File: src/rtl/cpu_pkg.sv
// Shared widths and the wait-state FSM encoding for the datapath blocks.
package cpu_pkg;

   localparam int unsigned ADDR_W = 16;
   localparam int unsigned DATA_W = 8;

   typedef enum logic [1:0] {
      StIdle,
      StWait,
      StHold
   } wait_state_e;

endpackage

File: src/rtl/wait_state_gen.sv
// Inserts WAIT_CYCLES not-ready cycles for each memory access to the slow region.
module wait_state_gen
   import cpu_pkg::*;
#(
   parameter logic [ADDR_W-1:0] SLOW_BASE   = 16'hF000,
   parameter int unsigned       WAIT_CYCLES = 2
) (
   input  logic              clk,
   input  logic              n_rst,
   input  logic [ADDR_W-1:0] addr,
   input  logic              n_oe_mem,
   input  logic              n_we_mem,
   output logic              n_mem_rdy
);

   localparam int unsigned WaitInit = (WAIT_CYCLES > 0) ? WAIT_CYCLES - 1 : 0;
   localparam logic [3:0]  CntInit  = 4'(WaitInit);

   wait_state_e       state_q, state_d;
   logic [3:0]        cnt_q, cnt_d;
   logic [ADDR_W-1:0] lat_q, lat_d;
   logic              access;
   logic              start;

   assign access = !n_oe_mem || !n_we_mem;
   assign start  = access && (addr >= SLOW_BASE) && (WAIT_CYCLES != 0);

   always_comb begin
      state_d   = state_q;
      cnt_d     = cnt_q;
      lat_d     = lat_q;
      n_mem_rdy = 1'b0;
      unique case (state_q)
         StIdle: begin
            if (start) begin
               state_d   = StWait;
               cnt_d     = CntInit;
               lat_d     = addr;
               n_mem_rdy = 1'b1;
            end
         end
         StWait: begin
            n_mem_rdy = 1'b1;
            if (!access) begin
               state_d = StIdle;
            end else if (addr != lat_q) begin
               cnt_d = CntInit;
               lat_d = addr;
            end else if (cnt_q == 4'd0) begin
               // The stall entered in IDLE already counted as one cycle, so the
               // final count reports ready to keep the stall at exactly WAIT_CYCLES.
               state_d   = StHold;
               n_mem_rdy = 1'b0;
            end else begin
               cnt_d = cnt_q - 4'd1;
            end
         end
         StHold: begin
            // A new address here is a fresh access; evaluate it like IDLE so
            // back-to-back slow accesses pay the full wait from their first cycle.
            if (!access || addr != lat_q) begin
               if (start) begin
                  state_d   = StWait;
                  cnt_d     = CntInit;
                  lat_d     = addr;
                  n_mem_rdy = 1'b1;
               end else begin
                  state_d = StIdle;
               end
            end
         end
         default: state_d = StIdle;
      endcase
   end

   always_ff @(posedge clk) begin
      if (!n_rst) begin
         state_q <= StIdle;
         cnt_q   <= 4'd0;
         lat_q   <= '0;
      end else begin
         state_q <= state_d;
         cnt_q   <= cnt_d;
         lat_q   <= lat_d;
      end
   end

endmodule

File: src/rtl/pointer_unit.sv
// Dual pointer registers (IP/DP roles swapped by p_selector), address mux,
// ALU B drive with conflict detection, and slow-memory wait-state generation.
module pointer_unit
   import cpu_pkg::*;
#(
   parameter logic [ADDR_W-1:0] RESET_VECTOR = 16'h0000,
   parameter logic [ADDR_W-1:0] SLOW_BASE    = 16'hF000,
   parameter int unsigned       WAIT_CYCLES  = 2
) (
   input  logic              clk,
   input  logic              n_rst,
   input  logic              inc_ip,
   input  logic              addr_dp,
   input  logic              p_selector,
   input  logic              n_we_pl,
   input  logic              n_we_ph,
   input  logic              n_oe_pl_alu,
   input  logic              n_oe_ph_alu,
   input  logic [DATA_W-1:0] di,
   input  logic              n_oe_mem,
   input  logic              n_we_mem,
   output logic [ADDR_W-1:0] addr,
   output logic [DATA_W-1:0] alu_b,
   output logic              alu_b_en,
   output logic              n_mem_rdy,
   output logic              bus_err
);

   logic [ADDR_W-1:0] p0_q, p0_d;
   logic [ADDR_W-1:0] p1_q, p1_d;
   logic [ADDR_W-1:0] ip, dp;
   logic [ADDR_W-1:0] ip_next, dp_next;
   logic              bus_err_q;
   logic              alu_conflict;

   assign ip   = p_selector ? p1_q : p0_q;
   assign dp   = p_selector ? p0_q : p1_q;
   assign addr = addr_dp ? dp : ip;

   assign alu_conflict = !n_oe_pl_alu && !n_oe_ph_alu;
   assign bus_err      = bus_err_q;

   always_comb begin
      alu_b    = '0;
      alu_b_en = 1'b0;
      if (!n_oe_pl_alu) begin
         alu_b    = dp[7:0];
         alu_b_en = 1'b1;
      end else if (!n_oe_ph_alu) begin
         alu_b    = dp[15:8];
         alu_b_en = 1'b1;
      end
   end

   always_comb begin
      ip_next = inc_ip ? ip + 16'd1 : ip;
      dp_next = dp;
      if (!n_we_pl) dp_next[7:0]  = di;
      if (!n_we_ph) dp_next[15:8] = di;

      p0_d = p0_q;
      p1_d = p1_q;
      if (!n_mem_rdy) begin
         p0_d = p_selector ? dp_next : ip_next;
         p1_d = p_selector ? ip_next : dp_next;
      end
   end

   always_ff @(posedge clk) begin
      if (!n_rst) begin
         p0_q      <= RESET_VECTOR;
         p1_q      <= '0;
         bus_err_q <= 1'b0;
      end else begin
         p0_q      <= p0_d;
         p1_q      <= p1_d;
         bus_err_q <= bus_err_q || alu_conflict;
      end
   end

   wait_state_gen #(
      .SLOW_BASE  (SLOW_BASE),
      .WAIT_CYCLES(WAIT_CYCLES)
   ) u_wait_state_gen (
      .clk      (clk),
      .n_rst    (n_rst),
      .addr     (addr),
      .n_oe_mem (n_oe_mem),
      .n_we_mem (n_we_mem),
      .n_mem_rdy(n_mem_rdy)
   );

endmodule
File: config.mk
export PLATFORM = asap7
export DESIGN_NAME = pointer_unit
export DESIGN_NICKNAME = d
export VERILOG_FILES = /design/src/rtl/cpu_pkg.sv /design/src/rtl/wait_state_gen.sv /design/src/rtl/pointer_unit.sv
export SDC_FILE = /design/constraint.sdc
export NUM_CORES = 1
export LEC_CHECK = 0
export BUFFER_PORTS_ARGS = -buffer_cell BUFx4_ASAP7_75t_R
export CAP_MARGIN = 20
export CORE_UTILIZATION = 51
export CORNER = BC
export CTS_CLUSTER_DIAMETER = 30
export DETAILED_ROUTE_END_ITERATION = 8
export PLACE_DENSITY = 0.73
export SYNTH_ARGS = -nofsm -noshare
export SYNTH_HDL_FRONTEND = slang
export SYNTH_SLANG_ARGS = --single-unit
File: constraint.sdc
# times in ps, capacitances in fF
create_clock -name clk -period 350 [get_ports clk]
set_clock_uncertainty 5 [all_clocks]
set_input_delay 70 -clock clk [delete_from_list [all_inputs] [get_ports clk]]
set_output_delay 70 -clock clk [all_outputs]
set_load 0.5 [all_outputs]
==> out/results.ini, run 1 <==
[sta]
fin_crit_ps = 356
finalHoldViolCount = 0
setup_slack_ps = -6.19
rsz0062_at_grt = true
drv_slew = 0
setup_viol = 1
relSlewSlack_pct = 64.8
layout_worst_path_cycle_share_pct = 102
setup_tns_ps = -6.19
worstMarginPinSlew_ps = 113
fmax_mhz = 2810
hold_ws_ps = 38.6

[pwr]
power.leakage_nw = 61.7
power-per-cell-area_nw_per_um2 = 8800
peakVddDrop_mv = 3.03

[setup_path]
reg2reg_slack_ps = 51
rr_startpoint = p1_q[13]
r2r_end = p0_q[11]
crit_required_ps = 275
cp-end-kind = output port
path_class = in2out
crit_arrival_ps = 281
crit_path_start_kind = input port
critPathMaxStageDelay_ps = 31
crit_path_top_delay_cell = OR4x1
crit_chain = BUFx12f, XOR2x2, BUFx6f, BUFx12f, AND2x4, OR4x1, OR4x1, AND2x2, AO211x2, INVx2, BUFx6f
crit_family = simple AND/OR/NAND/NOR gates
reg2reg_depth = 10
path_buf_inv = 5
crit_fanout = 7

[die]
die_x_um = 14.0
pin_count = 46
start_util_pct = 51.7
rows = 44
dieHeight_um = 14.0
coreArea_um2 = 142
design.die.area_um2 = 196

[clock_tree]
cts.sinks = 55
path_clk_slew_ps = 23
root_buffer = BUFx4
clockBufferDepth = 2
clk_latency_ps = 48
cts_tree = built
cts_made_buffers = 5
h-tree-depth = 2

[yosys]
ys_seq_elements = 55
netlist.area_leader.share_pct = 21.9
synthCells = 674
yosys_warnings = 1
syn_area_um2 = 73.3
synth_top_cell_by_area = DFFHQNx1
synth_fp_nets = 693
synth_cell_types = 31
seq_area_frac_synth_pct = 21.9
netlist_top_cells_area = DFFHQNx1 22%, OA21x2 7.9%, AND2x2 7.2%, AO21x1 7.0%, OR3x1 6.3%
syn_avg_cell_area_um2 = 0.109

[finish]
syn_to_final_growth_pct = 18.3
fin_util_pct = 61.2
multiInputGateArea_um2 = 51.3
fill_cells = 757
layout.cells.most_common = BUFx3
drive_gt1_share_pct = 42.9
fin_cells = 845
seq_area_um2 = 16.1
layout.nets = 775
final_cell_mix = 66 x BUFx3, 59 x INVx1, 59 x AO21x1, 59 x AND2x2, 57 x OA21x2
num_antenna_cells = 0

[flow_run]
max_cap_violations = 0

[route]
first_pass_iters = 4
drcViolationCount = 0
dr_total_vias = 6623
drt-total-wl_um = 1880
wl_per_cell_um = 2.22
dr.first_iter.drc_count = 220
ant_nets = 0
avgViaCountPerCell = 7.84

[status]
violations = negative setup slack
outcome = finished with violations

[grt]
grt_pass1_wl_um = 2890
grtUsageTotal_pct = 11.6
grt_overflow_total = 0
grt_max_degree = 67
grt_pass1_vias = 5759

[place]
dp_hpwl_um = 1390
dp_cells = 818
port_buffers = 45
gp_congestion = 0.568

[min_path]
hold_start = u_wait_state_gen.cnt_q[3]
hold_path_end = u_wait_state_gen.cnt_q[3]
holdPathStages = 2
worstHoldPathType = reg2reg

==> worst reg2reg max path, stage delays in order, from the launching register on <==
cell      delay, ps
DFFHQNx1         56
XOR2x2           26
OR3x1            24
AOI22x1          13
AND5x2           33
AND4x1           28
AO211x2          29
INVx2            11
BUFx6f           21
OR3x1            35
NAND2x1          10
==> Yosys cell counts (all sizes together) <==
cell	number
AND2	60
AND3	46
AND4	13
AND5	3
AO21	59
AO211	1
AO22	6
AO221	8
AO32	4
AOI21	13
AOI211	2
AOI22	2
AOI221	1
BUF	52
DFFHQN	55
INV	60
NAND2	50
NAND3	1
NOR2	32
NOR3	1
OA21	57
OA211	30
OAI21	8
OR2	12
OR3	53
OR4	19
OR5	2
XNOR2	16
XOR2	8
==> worst max path at each step <==
stage                     startpoint        end  cells past startpoint
after floorplan           p_selector  n_mem_rdy                      9
after global placement    p_selector  n_mem_rdy                     10
after detailed placement  p_selector  n_mem_rdy                     10
after CTS                 p_selector  n_mem_rdy                     11
after global routing      p_selector  n_mem_rdy                     11
final                     p_selector  n_mem_rdy                     11
==> logic make-up (layout without fill, tap and decap cells) <==
group / Yosys count / count (layout) / synth area share (%)
XOR/XNOR: 24 / 25 / 5.25
flip-flops: 55 / 55 / 21.9
AO/OA/AOI/OAI: 191 / 191 / 27.9
buffers and inverters: 112 / 194 / 9.15
AND/OR/NAND/NOR: 292 / 292 / 35.9
==> what timing repair did <==
item / CTS / global route
pin swaps: 9 / 11
gates resized for setup: 20 / 7
hold endpoints to repair: 0 / 0
hold buffers: 0 / 0
setup endpoints to repair: 1 / 1
cloned: 2 / 1
setup buffers: 11 / 6
==> power breakdown <==
| group | leakage [nW] | internal, W | switching, W |
|---|---|---|---|
| clock network | 0.935 | 0.0000761 | 0.0000876 |
| logic | 51.8 | 0.000180 | 0.000143 |
| registers | 9.02 | 0.000254 | 0.0000216 |
==> registers in the layout (all words and copies together), names as in the netlist <==
register                  cells
bus_err                       1
u_wait_state_gen.state_q      2
u_wait_state_gen.cnt_q        4
u_wait_state_gen.lat_q       16
p0_q                         16
p1_q                         16
==> routing by layer <==
| metal | wire length [um] | track usage [%] | share of wire (%) |
|---|---|---|---|
| M3 | 897 | 22.6 | 48 |
| M7 | 0 | 0 | 0 |
| M6 | 0 | 0 | 0 |
| M5 | 29 | 1.86 | 1.5 |
| M4 | 212 | 3.27 | 11 |
| M2 | 738 | 28.3 | 39 |
==> per-stage QoR <==
step / instance area [um2] / worst slack [ps] / power, W
after floorplan: 73.3 / 0.240 / 0.000502
after global placement: 82.5 / -17.8 / 0.000580
after detailed placement: 82.5 / -20.3 / 0.000583
after CTS: 85.9 / -2.58 / 0.000753
after global routing: 86.7 / -10.6 / 0.000782
final: 86.7 / -6.19 / 0.000763
==> cell type report <==
type,instances,area share [%]
Inverter,60,3.04
Multi-Input combinational cell,508,59.2
Tap cell,88,2.96
Clock inverter,1,0.135
Timing Repair Buffer,126,15.0
Sequential cell,55,18.5
Clock buffer,7,1.13
Note: power is estimated with default switching activity, not from simulation.
==> run 2, diff against run 1 <==
Clock period 350 ps to 290 ps, I/O delays scaled along.
==> out/results.ini, run 2 (same netlist as run 1, synthesis figures left out) <==
[grt]
grt_pass1_vias = 5760  ; was 5759
grtUsageTotal_pct = 11.4  ; was 11.6%
grt_overflow_total = 0  ; unchanged
grt_max_degree = 50  ; was 67
grt_pass1_wl_um = 2840  ; was 2890 um

[sta]
drv_slew = 0  ; unchanged
layout_worst_path_cycle_share_pct = 113
worstMarginPinSlew_ps = 112  ; was 113 ps
fin_crit_ps = 327
setup_slack_ps = -37.5  ; was -6.19 ps
rsz0062_at_grt = true  ; unchanged
finalHoldViolCount = 0  ; unchanged
setup_viol = 17  ; was 1
relSlewSlack_pct = 65.1  ; was 64.8%
fmax_mhz = 3050

[finish]
top_regs = p0_q: 16 flops, p1_q: 16 flops, u_wait_state_gen.lat_q: 16 flops  ; unchanged
layout.cells.most_common = BUFx3  ; unchanged
num_antenna_cells = 0  ; unchanged
drive_gt1_share_pct = 45.1  ; was 42.9%
final_cell_mix = 94 x BUFx3, 60 x AND2x2, 59 x AO21x1  ; was 66 x BUFx3, 59 x INVx1, 59 x AO21x1, 59 x AND2x2, 57 x OA21x2
fill_cells = 755  ; was 757
syn_to_final_growth_pct = 21.9  ; was 18.3%
fin_cells = 879  ; was 845
layout.nets = 809  ; was 775
fin_util_pct = 63.1  ; was 61.2%
design_area_um2 = 89.4  ; was 86.7 um2

[place]
dp_hpwl_um = 1440  ; was 1390 um
placed_cell_area_um2 = 86.3  ; was 82.5 um2
gp_congestion = 0.553  ; was 0.568
dp_cells = 857  ; was 818
place_ws_ps = -54.4  ; was -20.3 ps
port_buffers = 45  ; unchanged

[route]
wl_per_cell_um = 2.17  ; was 2.22 um
first_pass_iters = 4  ; unchanged
route.layer.m2.wl_um = 736  ; was 738 um
dr_total_vias = 6598  ; was 6623
avgViaCountPerCell = 7.51  ; was 7.84
drcViolationCount = 0  ; unchanged
drt-total-wl_um = 1910  ; was 1880 um
m3_length_um = 918  ; was 897 um
dr.first_iter.drc_count = 167  ; was 220
ant_nets = 0  ; unchanged
wl_m4_um = 229  ; was 212 um

[pwr]
p_sw_w = 0.000301  ; was 0.000252 W
power-per-cell-area_nw_per_um2 = 10600  ; was 8800 nW/um2
power.leakage_nw = 65.7  ; was 61.7 nW
p_clk_share_pct = 22.8  ; was 21.5%
power_frac_comb_pct = 43.0  ; was 42.4%
switching_share_pct = 31.7  ; was 33.1%
power_w = 0.000950  ; was 0.000763 W
intPower_w = 0.000649  ; was 0.000511 W
seq_power_share_pct = 34.1  ; was 36.2%
peakVddDrop_mv = 3.47  ; was 3.03 mV

[setup_path]
crit_cells = 8  ; was 11
crit_required_ps = 227  ; was 275 ps
crit_end = n_mem_rdy  ; unchanged
path_buf_inv = 2  ; was 5
crit_family = compound AO/OA/AOI/OAI gates  ; was simple AND/OR/NAND/NOR gates
crit_fanout = 3  ; was 7
crit_chain = XNOR2x2, OA211x2, AO21x1, AND5x1, AND4x1, AO211x2, INVx2, BUFx6f  ; was BUFx12f, XOR2x2, BUFx6f, BUFx12f, AND2x4, OR4x1, OR4x1, AND2x2, AO211x2, INVx2, BUFx6f
crit_path_start_kind = flop  ; was input port
reg2reg_slack_ps = 3  ; was 51 ps
crit_arrival_ps = 264  ; was 281 ps
rr_startpoint = u_wait_state_gen.lat_q[8]  ; was p1_q[13]
startpoint = u_wait_state_gen.lat_q[8]  ; was p_selector
critPathMaxStageDelay_ps = 50  ; was 31 ps
cp-end-kind = output port  ; unchanged
reg2reg_depth = 11  ; was 10
crit_path_top_delay_cell = DFFHQNx1  ; was OR4x1
path_class = reg2out  ; was in2out
r2r_end = p0_q[8]  ; was p0_q[11]

[die]
die_x_um = 14.0  ; unchanged
start_util_pct = 51.7  ; unchanged
dieHeight_um = 14.0  ; unchanged
coreArea_um2 = 142  ; unchanged
design.die.area_um2 = 196  ; unchanged
pin_count = 46  ; unchanged
rows = 44  ; unchanged

[clock_tree]
cts_made_buffers = 5  ; unchanged
clockBufferDepth = 2  ; unchanged
path_clk_slew_ps = 26  ; was 23 ps
cts.sinks = 55  ; unchanged
cts_tree = built  ; unchanged
root_buffer = BUFx4  ; unchanged
clk_latency_ps = 48  ; about the same
h-tree-depth = 2  ; unchanged

[status]
outcome = finished with violations  ; unchanged
violations = negative setup slack  ; unchanged

[min_path]
worstHoldPathType = in2reg  ; was reg2reg

[flow_run]
max_cap_violations = 0  ; unchanged

## run 2: cell count changes in the layout (fill, tap and decap cells not counted), sizes merged
| cell | change |
|---|---|
| BUF | +36 |
| XNOR2 | -1 |
| INV | -1 |
## run 2: worst min path at each step
| stage | end | cells past startpoint | slack (ps) | startpoint |
|---|---|---|---|---|
| after floorplan | u_wait_state_gen.cnt_q[3] | 2 | 35 | u_wait_state_gen.cnt_q[3] |
| final | bus_err | 3 | 29 | n_oe_pl_alu |
| after CTS | bus_err | 3 | 28 | n_oe_pl_alu |
| after global placement | u_wait_state_gen.cnt_q[3] | 2 | 36 | u_wait_state_gen.cnt_q[3] |
| after detailed placement | u_wait_state_gen.cnt_q[3] | 2 | 37 | u_wait_state_gen.cnt_q[3] |
| after global routing | bus_err | 3 | 28 | n_oe_pl_alu |
## run 2: area by class of cell
cell class	count	area [um2]	area share [%]
Sequential cell	55	16.0	17.9
Clock buffer	8	1.25	1.40
Inverter	60	2.65	2.97
Timing Repair Buffer	161	16.1	18.0
Multi-Input combinational cell	507	50.8	56.8
Tap cell	88	2.57	2.87
## run 2: stage by stage
step / hold WS, ps / setup TNS (ps)
2_1_floorplan: 35.1 / -1109
3_3_place_gp: 36.3 / -2256
3_5_place_dp: 37.5 / -2339
4_1_cts: 28.3 / -37.2
5_1_grt: 27.6 / -128
6_report: 29.1 / -94.8
## run 2: repair_timing
action                     4_1_cts  5_1_grt
setup endpoints to repair        3       17
resized for setup                7       17
hold buffers                     0        0
pin swaps                        9        6
setup buffers                    3        7
gates cloned                     0        4
## run 2: power by group through the flow
stage	combinational, W	clock (W)	sequential (W)
floorplan	0.000272	0	0.000335
global placement	0.000390	0	0.000335
detailed placement	0.000394	0	0.000335
CTS	0.000398	0.000216	0.000324
global route	0.000422	0.000224	0.000325
finish	0.000409	0.000217	0.000324
## run 2: per-layer routing
layer / global-route usage [%] / vias to the layer above / part of all wire (%)
M1: - / 2579 / -
M2: 28.2 / 3506 / 39
M3: 22.4 / 489 / 48
M4: 2.88 / 24 / 12
M5: 1.62 / 0 / 1.1
M6: 0 / 0 / 0
M7: 0 / - / 0
## run 2: tightest hold or removal path, stage by stage
cell	delay (ps)
BUFx4	15
OA21x2	15
NOR2x1	6
==> run 3, diff against run 2 <==
Settings changed: PLACE_DENSITY 0.73 to 0.74.
==> out/results.ini, run 3 (same netlist as run 1, synthesis figures left out) <==
[status]
outcome = finished with violations  ; unchanged
violations = negative setup slack  ; unchanged

[sta]
relSlewSlack_pct = 67.3  ; was 65.1%
worstMarginPinSlew_ps = 105  ; was 112 ps
hold_ws_ps = 29.1  ; about the same
fmax_mhz = 3040  ; was 3050 MHz
setup_viol = 4  ; was 17
rsz0062_at_grt = true  ; unchanged
fin_crit_ps = 329  ; was 327 ps
layout_worst_path_cycle_share_pct = 113  ; about the same
finalHoldViolCount = 0  ; unchanged
drv_slew = 0  ; unchanged
setup_slack_ps = -38.8  ; was -37.5 ps

[setup_path]
path_class = in2out  ; was reg2out
reg2reg_slack_ps = 2  ; was 3 ps
cp-end-kind = output port  ; unchanged
reg2reg_depth = 11  ; unchanged
crit_path_top_delay_cell = XOR2x2  ; was DFFHQNx1
critPathMaxStageDelay_ps = 33  ; was 50 ps
crit_path_start_kind = input port  ; was flop
r2r_end = p1_q[8]  ; was p0_q[8]
path_buf_inv = 4  ; was 2
crit_family = simple AND/OR/NAND/NOR gates  ; was compound AO/OA/AOI/OAI gates
crit_fanout = 5  ; was 3
crit_arrival_ps = 266  ; was 264 ps
crit_cells = 10  ; was 8
worst_path_most_repeated_cell = BUFx6f
crit_end = n_mem_rdy  ; unchanged
crit_chain = BUFx6f, XOR2x2, BUFx6f, OR3x1, AND4x1, AND5x2, AND4x1, AO211x2, INVx3, BUFx6f  ; was XNOR2x2, OA211x2, AO21x1, AND5x1, AND4x1, AO211x2, INVx2, BUFx6f
rr_startpoint = u_wait_state_gen.lat_q[4]  ; was u_wait_state_gen.lat_q[8]
startpoint = p_selector  ; was u_wait_state_gen.lat_q[8]
crit_required_ps = 227  ; about the same

[die]
design.die.area_um2 = 196  ; unchanged
pin_count = 46  ; unchanged
die_x_um = 14.0  ; unchanged
coreArea_um2 = 142  ; unchanged
dieHeight_um = 14.0  ; unchanged
rows = 44  ; unchanged
start_util_pct = 51.7  ; unchanged

[grt]
grt_max_degree = 45  ; was 50
grtUsageTotal_pct = 11.8  ; was 11.4%
grt_pass1_vias = 5927  ; was 5760
grt_overflow_total = 0  ; unchanged
grt_pass1_wl_um = 2940  ; was 2840 um

[place]
placed_cell_area_um2 = 85.0  ; was 86.3 um2
dp_hpwl_um = 1430  ; was 1440 um
port_buffers = 45  ; unchanged
gp_congestion = 0.573  ; was 0.553
place_ws_ps = -58.0  ; was -54.4 ps

[pwr]
switching_share_pct = 33.0  ; was 31.7%
seq_power_share_pct = 35.9  ; was 34.1%
power.leakage_nw = 63.9  ; was 65.7 nW
power_frac_comb_pct = 45.1  ; was 43.0%
p_clk_share_pct = 19.0  ; was 22.8%
power-per-cell-area_nw_per_um2 = 10200  ; was 10600 nW/um2
intPower_w = 0.000603  ; was 0.000649 W
p_sw_w = 0.000297  ; was 0.000301 W
peakVddDrop_mv = 3.23  ; was 3.47 mV

[route]
dr_total_vias = 6671  ; was 6598
drcViolationCount = 0  ; unchanged
top_layer = M5  ; unchanged
wl_per_cell_um = 2.19  ; was 2.17 um
drt-total-wl_um = 1910  ; about the same
m3_length_um = 905  ; was 918 um
avgViaCountPerCell = 7.67  ; was 7.51
route.layer.m2.wl_um = 738  ; was 736 um
wl_m4_um = 231  ; was 229 um
ant_nets = 0  ; unchanged
first_pass_iters = 4  ; unchanged
dr.first_iter.drc_count = 174  ; was 167

[clock_tree]
h-tree-depth = 2  ; unchanged
root_buffer = BUFx4  ; unchanged
clockBufferDepth = 2  ; unchanged
cts_hold_buf = 0  ; unchanged
cts_made_buffers = 5  ; unchanged
clk_latency_ps = 47  ; was 48 ps
path_clk_slew_ps = 24  ; was 26 ps
cts.sinks = 55  ; unchanged
cts_tree = built  ; unchanged

[finish]
num_antenna_cells = 0  ; unchanged
layout.nets = 801  ; was 809
top_regs = p0_q: 16 flops, p1_q: 16 flops, u_wait_state_gen.lat_q: 16 flops  ; unchanged
syn_to_final_growth_pct = 20.2  ; was 21.9%
final_cell_mix = 93 x BUFx3, 60 x AND2x2, 59 x INVx1, 59 x AO21x1, 57 x OA21x2  ; was 94 x BUFx3, 60 x AND2x2, 59 x AO21x1
fill_cells = 768  ; was 755
layout.cells.most_common = BUFx3  ; unchanged
design_area_um2 = 88.1  ; was 89.4 um2
drive_gt1_share_pct = 44.5  ; was 45.1%

[min_path]
worstHoldPathType = in2reg  ; unchanged

[flow_run]
max_cap_violations = 0  ; unchanged

[run 3: cell type report]
class                           count  area [um2]  area share, %
Tap cell                           88        2.57           2.91
Multi-Input combinational cell    507        50.9           57.8
Sequential cell                    55        16.0           18.2
Timing Repair Buffer              153        15.1           17.1
Inverter                           60        2.65           3.01
Clock buffer                        7       0.860          0.976
[run 3: worst min-delay path by stage]
| stage | to | startpoint | slack (ps) | cells past startpoint |
|---|---|---|---|---|
| floorplan | u_wait_state_gen.cnt_q[3] | u_wait_state_gen.cnt_q[3] | 35 | 2 |
| global placement | u_wait_state_gen.cnt_q[3] | u_wait_state_gen.cnt_q[3] | 36 | 2 |
| detailed placement | u_wait_state_gen.cnt_q[3] | u_wait_state_gen.cnt_q[3] | 38 | 2 |
| CTS | bus_err | n_oe_pl_alu | 28 | 3 |
| global route | bus_err | n_oe_pl_alu | 27 | 3 |
| finish | bus_err | n_oe_pl_alu | 29 | 3 |
[run 3: repair_timing]
item / in CTS / in global routing
setup buffers: 7 / 5
pin swaps: 13 / 13
setup endpoints to repair: 4 / 30
gates cloned: 2 / 2
gates resized for setup: 18 / 8
[run 3: per-layer routing]
metal	global-route usage (%)	vias to the layer above
M2	29.1	3550
M6	0	0
M1	-	2562
M5	1.90	0
M4	2.80	44
M3	23.0	515
M7	0	-
[run 3: power groups by stage]
| stage | sequential, W | combinational [W] | clock, W |
|---|---|---|---|
| after global routing | 0.000324 | 0.000420 | 0.000179 |
| after global placement | 0.000334 | 0.000382 | 0 |
| after floorplan | 0.000335 | 0.000272 | 0 |
| after detailed placement | 0.000334 | 0.000386 | 0 |
| final | 0.000323 | 0.000406 | 0.000171 |
| after CTS | 0.000323 | 0.000397 | 0.000170 |
[run 3: metrics by stage]
| stage | setup TNS (ps) | utilization [%] | power (W) | instances |
|---|---|---|---|---|
| 2_1_floorplan | -1109 | - | 0.000607 | 674 |
| 3_3_place_gp | -2335 | 60.0 | 0.000716 | 847 |
| 3_5_place_dp | -2464 | 60.0 | 0.000720 | 847 |
| 4_1_cts | -37.7 | 61.4 | 0.000889 | 863 |
| 5_1_grt | -73.2 | 62.2 | 0.000923 | 870 |
| 6_report | -42.4 | 62.2 | 0.000900 | 870 |
[run 3: worst min-delay path: stages]
cell    delay, ps
BUFx4          15
OA21x2         15
NOR2x1          6
